File: config.mk
export PLATFORM = ihp-sg13g2
export DESIGN_NAME = nibble_serial_add_ctrl
export DESIGN_NICKNAME = d
export VERILOG_FILES = /design/src/rtl/nibble_serial_add_ctrl.sv
export SDC_FILE = /design/constraint.sdc
export NUM_CORES = 1
export LEC_CHECK = 0
export CAP_MARGIN = 20
export CORE_MARGIN = 35
export CORE_UTILIZATION = 38
export DETAILED_ROUTE_END_ITERATION = 8
export DONT_BUFFER_PORTS = 1
export SLEW_MARGIN = 20
export SYNTH_ARGS = -nofsm -noshare
export SYNTH_HDL_FRONTEND = slang
export SYNTH_SLANG_ARGS = --single-unit
File: constraint.sdc
create_clock -name clk -period 4 [get_ports clk]
set_clock_uncertainty 0.15 [all_clocks]
set_input_delay 0.6 -clock clk [delete_from_list [all_inputs] [get_ports clk]]
set_output_delay 0.6 -clock clk [all_outputs]
set_load 0.01 [all_outputs]
File: src/rtl/nibble_serial_add_ctrl.sv
// Serial WIDTH-bit adder: one shared 4-bit adder stepped LSB nibble first.
// Optional macro ADD_SUB_EN adds a 'sub' input for two's-complement subtraction.

module binary_adder_4_bit (
    input  logic [3:0] a,
    input  logic [3:0] b,
    input  logic       cin,
    output logic [3:0] sum,
    output logic       cout
);
    assign {cout, sum} = {1'b0, a} + {1'b0, b} + {4'b0000, cin};
endmodule

module nibble_serial_add_ctrl #(
    parameter int WIDTH = 16
) (
    input  logic             clk,
    input  logic             rst_n,
    input  logic             start,
    input  logic [WIDTH-1:0] a,
    input  logic [WIDTH-1:0] b,
    input  logic             carryin,
`ifdef ADD_SUB_EN
    input  logic             sub,
`endif
    output logic             ready,
    output logic             busy,
    output logic             done,
    output logic [WIDTH-1:0] sum,
    output logic             carryout
);
    localparam int NIBBLES = WIDTH / 4;
    localparam int IDX_W   = (NIBBLES > 1) ? $clog2(NIBBLES) : 1;

    typedef enum logic [1:0] {
        S_IDLE = 2'd0,
        S_RUN  = 2'd1,
        S_DONE = 2'd2
    } state_t;

    state_t           state_q, state_d;
    logic [IDX_W-1:0] idx_q, idx_d;
    logic [WIDTH-1:0] a_q, a_d;
    logic [WIDTH-1:0] b_q, b_d;
    logic             carry_q, carry_d;
    logic [WIDTH-1:0] sum_q, sum_d;
    logic             cout_q, cout_d;

    logic             sub_s;
    logic [3:0]       nib_a_s, nib_b_s, nib_sum_s;
    logic             nib_cout_s;
    logic [IDX_W+1:0] shamt_s;
    logic             last_s;

`ifdef ADD_SUB_EN
    assign sub_s = sub;
`else
    assign sub_s = 1'b0;
`endif

    assign shamt_s = {idx_q, 2'b00};
    assign last_s  = (idx_q == IDX_W'(NIBBLES - 1));
    assign nib_a_s = 4'(a_q >> shamt_s);
    assign nib_b_s = 4'(b_q >> shamt_s);

    binary_adder_4_bit u_adder (
        .a    (nib_a_s),
        .b    (nib_b_s),
        .cin  (carry_q),
        .sum  (nib_sum_s),
        .cout (nib_cout_s)
    );

    // State and datapath registers with synchronous active-low reset
    always_ff @(posedge clk) begin
        if (!rst_n) begin
            state_q <= S_IDLE;
            idx_q   <= '0;
            a_q     <= '0;
            b_q     <= '0;
            carry_q <= 1'b0;
            sum_q   <= '0;
            cout_q  <= 1'b0;
        end else begin
            state_q <= state_d;
            idx_q   <= idx_d;
            a_q     <= a_d;
            b_q     <= b_d;
            carry_q <= carry_d;
            sum_q   <= sum_d;
            cout_q  <= cout_d;
        end
    end

    // Next-state logic
    always_comb begin
        state_d = state_q;
        case (state_q)
            S_IDLE:  if (start) state_d = S_RUN; else state_d = S_IDLE;
            S_RUN:   if (last_s) state_d = S_DONE; else state_d = S_RUN;
            S_DONE:  state_d = S_IDLE;
            default: state_d = S_IDLE;
        endcase
    end

    // Datapath next values; subtraction is folded into operand capture
    always_comb begin
        idx_d   = idx_q;
        a_d     = a_q;
        b_d     = b_q;
        carry_d = carry_q;
        sum_d   = sum_q;
        cout_d  = cout_q;
        case (state_q)
            S_IDLE: begin
                if (start) begin
                    idx_d   = '0;
                    a_d     = a;
                    b_d     = sub_s ? ~b : b;
                    carry_d = sub_s ? 1'b1 : carryin;
                    sum_d   = '0;
                end else begin
                    idx_d = idx_q;
                end
            end
            S_RUN: begin
                sum_d   = (sum_q & ~(WIDTH'(4'hF) << shamt_s))
                        | (WIDTH'(nib_sum_s) << shamt_s);
                carry_d = nib_cout_s;
                idx_d   = idx_q + IDX_W'(1);
                if (last_s) begin
                    cout_d = nib_cout_s;
                end else begin
                    cout_d = cout_q;
                end
            end
            default: begin
                idx_d = idx_q;
            end
        endcase
    end

    // Handshake outputs decoded from the state register
    always_comb begin
        ready = 1'b0;
        busy  = 1'b0;
        done  = 1'b0;
        case (state_q)
            S_IDLE:  ready = 1'b1;
            S_RUN:   busy  = 1'b1;
            S_DONE:  done  = 1'b1;
            default: ready = 1'b0;
        endcase
    end

    assign sum      = sum_q;
    assign carryout = cout_q;

endmodule
==> results of run 1 <==
-- per-stage QoR --
step / hold slack [ns] / utilization
floorplan: 0.1274 / -
global placement: 0.1388 / 0.4153
detailed placement: 0.1410 / 0.4153
CTS: 0.1540 / 0.4260
global route: 0.1737 / 0.4260
finish: 0.1493 / 0.4260
-- flip-flops by register name, indices dropped and copies added, names as in the netlist --
name      count
b_q          16
carry_q       1
carryout      1
idx_q         2
a_q          16
state_q       2
sum          16
-- layout by cell type, fill, tap and decap left out, drive strengths merged --
cell type	count
dfrbpq	54
tiehi	54
a21oi	49
nand2	45
nand3	42
buf	30
nor2	18
inv	14
o21ai	13
a221oi	9
mux4	8
xnor2	5
nor2b	4
nand2b	4
and2	3
nand4	3
nand3b	3
and3	2
a22oi	2
xor2	2
or2	2
and4	1
nor3	1
mux2	1
-- critical path, stage by stage (launching register included) --
cell	delay, ns
dfrbpq_1	0.24
buf_1	0.21
buf_1	0.27
mux4_1	0.36
o21ai_1	0.16
nor2_1	0.08
o21ai_1	0.30
a221oi_1	0.17
-- metal layers --
metal | vias up | track usage | wire [um]
Metal1 | 1204 | - | -
Metal2 | 979 | 0.09632 | 5285
Metal3 | 46 | 0.07549 | 5235
Metal4 | 5 | 0 | 130
Metal5 | - | 0 | 12
-- cells in the mapped netlist --
library cell and count:
and4_1 1, nor3_1 1, nand3_1 42, nand2_1 45
nand3b_1 3, dfrbpq_1 54, nand4_1 3, tiehi 1
buf_8 1, a221oi_1 9, nor2b_1 4, and3_1 2
buf_2 2, buf_16 1, xor2_1 2, xnor2_1 5
a21oi_1 49, o21ai_1 13, a22oi_1 2, mux2_1 1
buf_1 18, nor2_1 18, inv_1 12, and2_1 3
nand2b_1 4, mux4_1 8, or2_1 2
-- where the power goes --
| group | internal, W | switching, W | total (W) |
|---|---|---|---|
| combinational | 0.0000378 | 0.0000588 | 0.0000967 |
| sequential | 0.000755 | 0.0000112 | 0.000767 |
| clock | 0.0000845 | 0.000113 | 0.000198 |
| total | 0.000878 | 0.000184 | 0.00106 |
-- logic make-up (layout without fill, tap and decap cells) --
kind of cell,Yosys count,after routing,share of synthesized area
flops,54,54,0.5136
other cells,1,54,0.001409
xor+xnor,7,7,0.01973
buf+inv,34,44,0.05495
simple gates,128,128,0.2089
mux,9,9,0.06270
compound gates,73,73,0.1388
-- cell type report --
| type | instances | share of cell area |
|---|---|---|
| sequential | 54 | 0.4714 |
| inverter | 12 | 0.01164 |
| tie | 54 | 0.06984 |
| clock buffer | 9 | 0.02328 |
| multi-input combinational | 217 | 0.3948 |
| clock inverter | 2 | 0.001940 |
| timing repair buffer | 21 | 0.02716 |
-- how the worst max path moves through the flow --
| stage | cells after the start | endpoint | slack, ns |
|---|---|---|---|
| 3_5_place_dp | 7 | sum[7] | 1.94 |
| 6_report | 7 | sum[7] | 1.92 |
| 5_1_grt | 7 | sum[7] | 1.79 |
| 2_1_floorplan | 6 | sum[15] | 2.46 |
| 3_3_place_gp | 7 | sum[11] | 2.04 |
| 4_1_cts | 7 | sum[7] | 1.94 |
==> impl_metrics.ini, run 1 <==
[synthesis]
synth_area_mm2 = 0.005151
synth_top_area_share = 0.5136
yosysTopAreaCell = dfrbpq_1
ys_seq_area_frac = 0.5136
syn_area_per_cell_um2 = 16.83
synth_seq_cells = 54
ys_types = 27
yosys_warnings = 1
netlist_top_cells_area = dfrbpq_1 (51%), a21oi_1 (8.6%), nand3_1 (7.4%)
syn_inst = 306

[route]
vias = 2234
vias_per_cell = 6.054
drc = 0
first_iter_violations = 110
ant_nets = 0
wl_mm = 10.66
post_drt_wl_per_cell_um = 28.90
drt-pass1-iter-count = 4

[floorplanning]
rows = 30
die_x_um = 186.4
num_io_pins = 56
die_h_um = 186.4
dieArea_mm2 = 0.03475
start_util = 0.3910
tapCellCount = 0
core_area_mm2 = 0.01317

[clocking]
cts_tree = done
numCtsBuffers = 9
postCtsSetupRepairBufs = 0
clk_pin_slew_worst_paths_ns = 0.05
ctsHoldBuffers = 0
clock_latency_ns = 0.24
clock_path_buffers = 2
clockRootBuffer = buf_4
cts_resized = 0
htree_levels = 3
clock_sink_count = 54

[worst_setup_path]
start_kind = register
reg2regPathDepth = 7
end_kind = register
critPathKind = reg -> reg
rr_startpoint = idx_q[0]
cp.required_ns = 3.94
reg2reg_to = sum[7]
rrSetupSlack_ns = 1.92
critPathLaunch = idx_q[0]
crit_fanout = 8
crit_arrival_ns = 2.02

[worst_hold_path]
min_path_type = reg -> reg
holdPathStages = 2
holdPathEnd = b_q[9]
min-delay-start = b_q[9]

[finish]
multi_input_area_mm2 = 0.002215
layout-drive-gt1-share = 0.02439
seq_area_mm2 = 0.002645
final_cells = 369
n_fill_cell = 826
area_growth_pct = 8.947
final_area_mm2 = 0.005612
nNetsFinal = 405
n_antenna_cell = 0

[place]
pre_cts_slack_ns = 1.944
placed_area_mm2 = 0.005470
dp_hpwl_mm = 8.845
gp_congestion = 0.5045
placed_cells = 358
portBuffers = 0

[timing]
relSlewSlack = 0.8656
setup_violations = 0
fin_crit_ns = 2.085
fmax_mhz = 479.7
worst_slew_pin_slew_ns = 0.3369
setup_ws_ns = 1.915
finalHoldViolations = 0
drv_fanout = 0
rsz0062_at_grt = no
drv_slew = 0
fin_crit_sh = 0.5211
final.setup.tns_ns = 0

[global_routing]
grt_pass1_vias = 2356
overflow = 0
antenna_found_initial = 0
grt_pass1_wl_mm = 16.34
grt_max_degree = 37
track_usage = 0.04247

[power_and_ir_drop]
p_per_area_mw_per_mm2 = 189.2
leakagePower_nw = 483.7
peakVddDrop_mv = 2.248
power.total_w = 0.001062

[job]
drv_cap = 0

[run_status]
status = finished clean
Power figures use the tool's default switching activity.
==> run 2, diff against run 1 <==
Clock period 4 ns to 2.16 ns, I/O delays scaled along.
==> run 2 against run 1 <==
- combinational power rose by 85%
- sequential power up 85%
- setup slack got worse by 1.6 ns
- register-to-register slack lost 1.6 ns
- cell area up 0.29%
- clock-buffer cell count did not move
- largest power group unchanged
==> impl_metrics.ini, run 2 (synthesis gave the netlist of run 1 again) <==
[run_status]
status = finished clean

[worst_hold_path]
min_path_type = in -> reg

[clocking]
postCtsSetupRepairBufs = 0
numCtsBuffers = 9
clk_pin_slew_worst_paths_ns = 0.05
ctsHoldBuffers = 0
cts_tree = done
clock_sink_count = 54
htree_levels = 3
clockRootBuffer = buf_4
clock_latency_ns = 0.24
clock_path_buffers = 2
cts_resized = 0

[floorplanning]
dieArea_mm2 = 0.03475
die_x_um = 186.4
rows = 30
tapCellCount = 0
core_area_mm2 = 0.01317
start_util = 0.3910
die_h_um = 186.4
num_io_pins = 56

[route]
ant_nets = 0
vias_per_cell = 6.051
drc = 0
post_drt_wl_per_cell_um = 28.67
first_iter_violations = 132
vias = 2245
wl_mm = 10.64
drt-pass1-iter-count = 4

[power_and_ir_drop]
p_per_area_mw_per_mm2 = 349.2
leakagePower_nw = 488.4
peakVddDrop_mv = 5.417

[timing]
whs_ns = 0.02918
setup_violations = 0
worst_slew_pin_slew_ns = 0.3592
relSlewSlack = 0.8567
final.setup.tns_ns = 0
drv_fanout = 0
rsz0062_at_grt = no
fin_crit_sh = 0.8368
finalHoldViolations = 0
fmax_mhz = 553.3
drv_slew = 0
fin_crit_ns = 1.807

[worst_setup_path]
critPathKind = reg -> reg
crit_fanout = 7
cp.required_ns = 2.10
end_kind = register
start_kind = register
crit_arrival_ns = 1.74

[place]
dp_hpwl_mm = 8.831
gp_congestion = 0.5088
portBuffers = 0

[global_routing]
antenna_found_initial = 0
grt_max_degree = 37
grt_pass1_vias = 2374
overflow = 0
track_usage = 0.04199
grt_pass1_wl_mm = 16.14

[job]
drv_cap = 0

[finish]
layout-drive-gt1-share = 0.02695
n_fill_cell = 804
final_cell_mix = dfrbpq_1 (54), tiehi (54), a21oi_1 (49), nand2_1 (45), nand3_1 (42)
n_antenna_cell = 0
nNetsFinal = 407
area_growth_pct = 9.264
run 2: cell types whose count changed in the layout (fill, tap and decap cells not counted):
cell,previous run,this run
buf_2,0,1
buf_1,21,22
run 2: stage by stage:
stage          total power (W)  worst slack (ns)  area, um^2  utilization  instances
6_report              0.001966            0.3526        5628       0.4273        371
5_1_grt               0.002027            0.2310        5628       0.4273        371
4_1_cts               0.001976            0.3886        5628       0.4273        371
3_5_place_dp          0.001619            0.4041        5487       0.4165        360
3_3_place_gp          0.001615            0.4581        5487       0.4165        360
2_1_floorplan         0.001586            0.7964        5536            -        359
run 2: final timing paths:
path,start,slack [ns],to,cells past startpoint
worst max register to register,idx_q[0],0.35,sum[3],6
worst max-delay path,idx_q[0],0.35,sum[3],6
worst min-delay path,rst_n,0.03,idx_q[1],1
worst min register to register,a_q[10],0.16,a_q[10],2
run 2: worst max-delay path, stage by stage (launching register included):
cell	delay, ns
dfrbpq_1	0.35
buf_1	0.22
mux4_1	0.23
nor2_1	0.14
o21ai_1	0.10
o21ai_1	0.31
a221oi_1	0.17
run 2: power breakdown:
| part | switching (W) | internal (W) |
|---|---|---|
| Clock | 0.000208 | 0.000157 |
| Sequential | 0.0000226 | 0.00140 |
| Combinational | 0.000108 | 0.0000709 |
| Total | 0.000339 | 0.00163 |
run 2: final cells by class:
type                    instances  area (um^2)  share of cell area
clock buffers                   9        130.6             0.02321
clock inverters                 2        10.89            0.001934
inverters                      12        65.32             0.01161
multi-input cells             217         2215              0.3936
flip-flops and latches         54         2645              0.4700
tie cells                      54        391.9             0.06963
repair buffers                 23        168.7             0.02998
run 2: routing by layer:
layer,up-vias,global-route usage,wire length [um]
Metal5,-,0,0
Metal4,0,0,141
Metal2,1009,0.09465,5198
Metal3,30,0.07509,5295
Metal1,1206,-,-
==> run 3, diff against run 2 <==
Settings changed: ABC_AREA set to 1.
Clock period 2.16 ns to 1.9 ns, I/O delays scaled along.
==> run 3 against run 2 <==
- the flow now finishes with violations (negative hold slack)
- synthesized cell count up 13%
- flip-flop and latch count is the same
- hold slack worse by 0.037 ns
- cell area grew 7.3%
- highest routed layer unchanged
- register-to-register slack got worse by 0.20 ns
- wire length grew 3.6%
- clock-buffer cell count unchanged
- die area down 0.79%
- setup slack worse by 0.20 ns
- non-clock buffer count increased by 25
- first-iteration DRC count down 27%
- final cell count grew 19%
==> impl_metrics.ini, run 3 <==
[run_status]
status = finished, violations left
violations = negative hold slack

[route]
wl_mm = 11.02
drc = 0
ant_nets = 0
vias = 2345
wl_metal4_um = 213
drt-pass1-iter-count = 4
first_iter_violations = 97
wl_metal2_mm = 5.677
dr_wl_metal3_mm = 5.129
post_drt_wl_per_cell_um = 24.99
vias_per_cell = 5.317

[timing]
relSlewSlack = 0.8846
drv_slew = 0
final.setup.tns_ns = 0
fin_crit_sh = 0.9188
whs_ns = -0.007482
finalHoldViolations = 11
setup_violations = 0
fin_crit_ns = 1.746
drv_fanout = 0
fmax_mhz = 572.8
rsz0062_at_grt = no
setup_ws_ns = 0.1542
worst_slew_pin_slew_ns = 0.2893

[synthesis]
synth_area_mm2 = 0.005086
syn_area_per_cell_um2 = 14.74
synth_seq_cells = 54
yosys_warnings = 1
ys_types = 22
syn_inst = 345
synthTopCellsByCount = inv_1 (61), a21oi_1 (59), dfrbpq_1 (54)
synth-main-ff-cell = dfrbpq_1
yosysTopAreaCell = dfrbpq_1
netlist_top_cells_area = dfrbpq_1 (52%), a21oi_1 (11%), o21ai_1 (8.9%)
synth_top_area_share = 0.5202
yosysMostFrequentCell = inv_1
ys_seq_area_frac = 0.5202

[clocking]
cts_tree = done
clock_sink_count = 54
clk_pin_slew_worst_paths_ns = 0.05
clock_latency_ns = 0.24
clock_path_buffers = 2
htree_levels = 3
numCtsBuffers = 9
clockRootBuffer = buf_4

[floorplanning]
core_area_mm2 = 0.01263
start_util = 0.4027
tapCellCount = 0
die_h_um = 185.7
die_x_um = 185.7
num_io_pins = 56
rows = 29
dieArea_mm2 = 0.03448

[global_routing]
grt_pass1_wl_mm = 16.76
grt_pass1_vias = 2519
track_usage = 0.04397
grt_max_degree = 39
antenna_found_initial = 0
overflow = 0

[place]
gp_congestion = 0.5200
portBuffers = 0
placed_cells = 400
dp_hpwl_mm = 8.489
pre_cts_slack_ns = 0.1383

[worst_setup_path]
critPathKind = reg -> reg
crit_family = XOR/XNOR gates
crit_top_cell = xor2_1
crit_arrival_ns = 1.71
start_kind = register
crit_buf_inv = 2
cp.required_ns = 1.86
crit_fanout = 7
cpMaxStageDelayCell = dfrbpq_1
end_kind = register
crit_chain = inv_8, nor2_2, buf_1, a22oi_1, nand2_1, xor2_1, xor2_1, o21ai_1, a21oi_1
critical-path-max-stage-delay_ns = 0.29

[finish]
layout.cells.most_common = inv_1
n_antenna_cell = 0
multi_input_area_mm2 = 0.001887
seq_area_mm2 = 0.002647
nNetsFinal = 477
final_cell_mix = inv_1 (63), a21oi_1 (59), tiehi (54), dfrbpq_1 (53), o21ai_1 (50)
fin_util = 0.4783
final_cells = 441
area_growth_pct = 18.77
layout-drive-gt1-share = 0.05215
n_fill_cell = 778

[power_and_ir_drop]
peakVddDrop_mv = 5.019
p_per_area_mw_per_mm2 = 387.9
leakagePower_nw = 433.1

[job]
drv_cap = 0

[worst_hold_path]
min_path_type = in -> reg
run 3: cell types whose count changed in the layout (fill, tap and decap cells not counted), sizes merged, moves of 8 or more:
| cell | change |
|---|---|
| inv | +50 |
| dlygate4sd3 | +30 |
| nand2 | +11 |
| nand3 | -33 |
| o21ai | +37 |
| a221oi | -9 |
| mux4 | -8 |
| a21oi | +10 |
run 3: worst paths after layout:
| kind | startpoint | to | slack (ns) | cells after the start |
|---|---|---|---|---|
| setup reg to reg | idx_q[1] | sum[6] | 0.15 | 9 |
| setup / recovery | idx_q[1] | sum[6] | 0.15 | 9 |
| hold reg to reg | b_q[5] | b_q[5] | 0.15 | 2 |
| hold / removal | rst_n | b_q[5] | -0.007 | 2 |
run 3: per-layer routing:
metal,vias up,part of all wire,global-route usage
Metal2,1021,0.52,0.1069
Metal4,0,0.019,0
Metal3,28,0.47,0.07245
Metal1,1296,-,-
Metal5,-,0,0
run 3: report_power, final:
group / switching, W / total [W] / internal [W]
combinational: 0.000164 / 0.000267 / 0.000103
sequential: 0.0000330 / 0.00165 / 0.00162
clock: 0.000248 / 0.000426 / 0.000178
total: 0.000445 / 0.00234 / 0.00190
run 3: layout make-up:
class	count	area share
inverters	62	0.05798
clock buffers	9	0.02163
flip-flops and latches	54	0.4383
multi-input cells	212	0.3124
clock inverters	2	0.001802
tie cells	54	0.06488
repair buffers	48	0.1030
run 3: kinds of logic (layout without fill, tap and decap cells):
family / count (synthesis) / count (layout) / synth area share
flops: 54 / 54 / 0.5202
other cells: 1 / 54 / 0.001427
simple gates: 88 / 88 / 0.1402
xor+xnor: 5 / 5 / 0.01427
buf+inv: 78 / 121 / 0.1074
compound gates: 119 / 119 / 0.2165
run 3: timing repair:
item,in CTS,in global routing
gates resized for setup,0,1
endpoints found under the hold margin,27,4
setup buffers,0,0
hold buffers,27,3
setup endpoints to repair,0,7
run 3: stage by stage:
step | power [W] | area (um^2) | hold WS (ns)
3_3_place_gp | 0.001891 | 5407 | 0.1355
5_1_grt | 0.002436 | 6040 | 0.0008496
2_1_floorplan | 0.001848 | 5470 | 0.1194
4_1_cts | 0.002354 | 5989 | 0.002318
3_5_place_dp | 0.001896 | 5407 | 0.1368
6_report | 0.002343 | 6040 | -0.007482
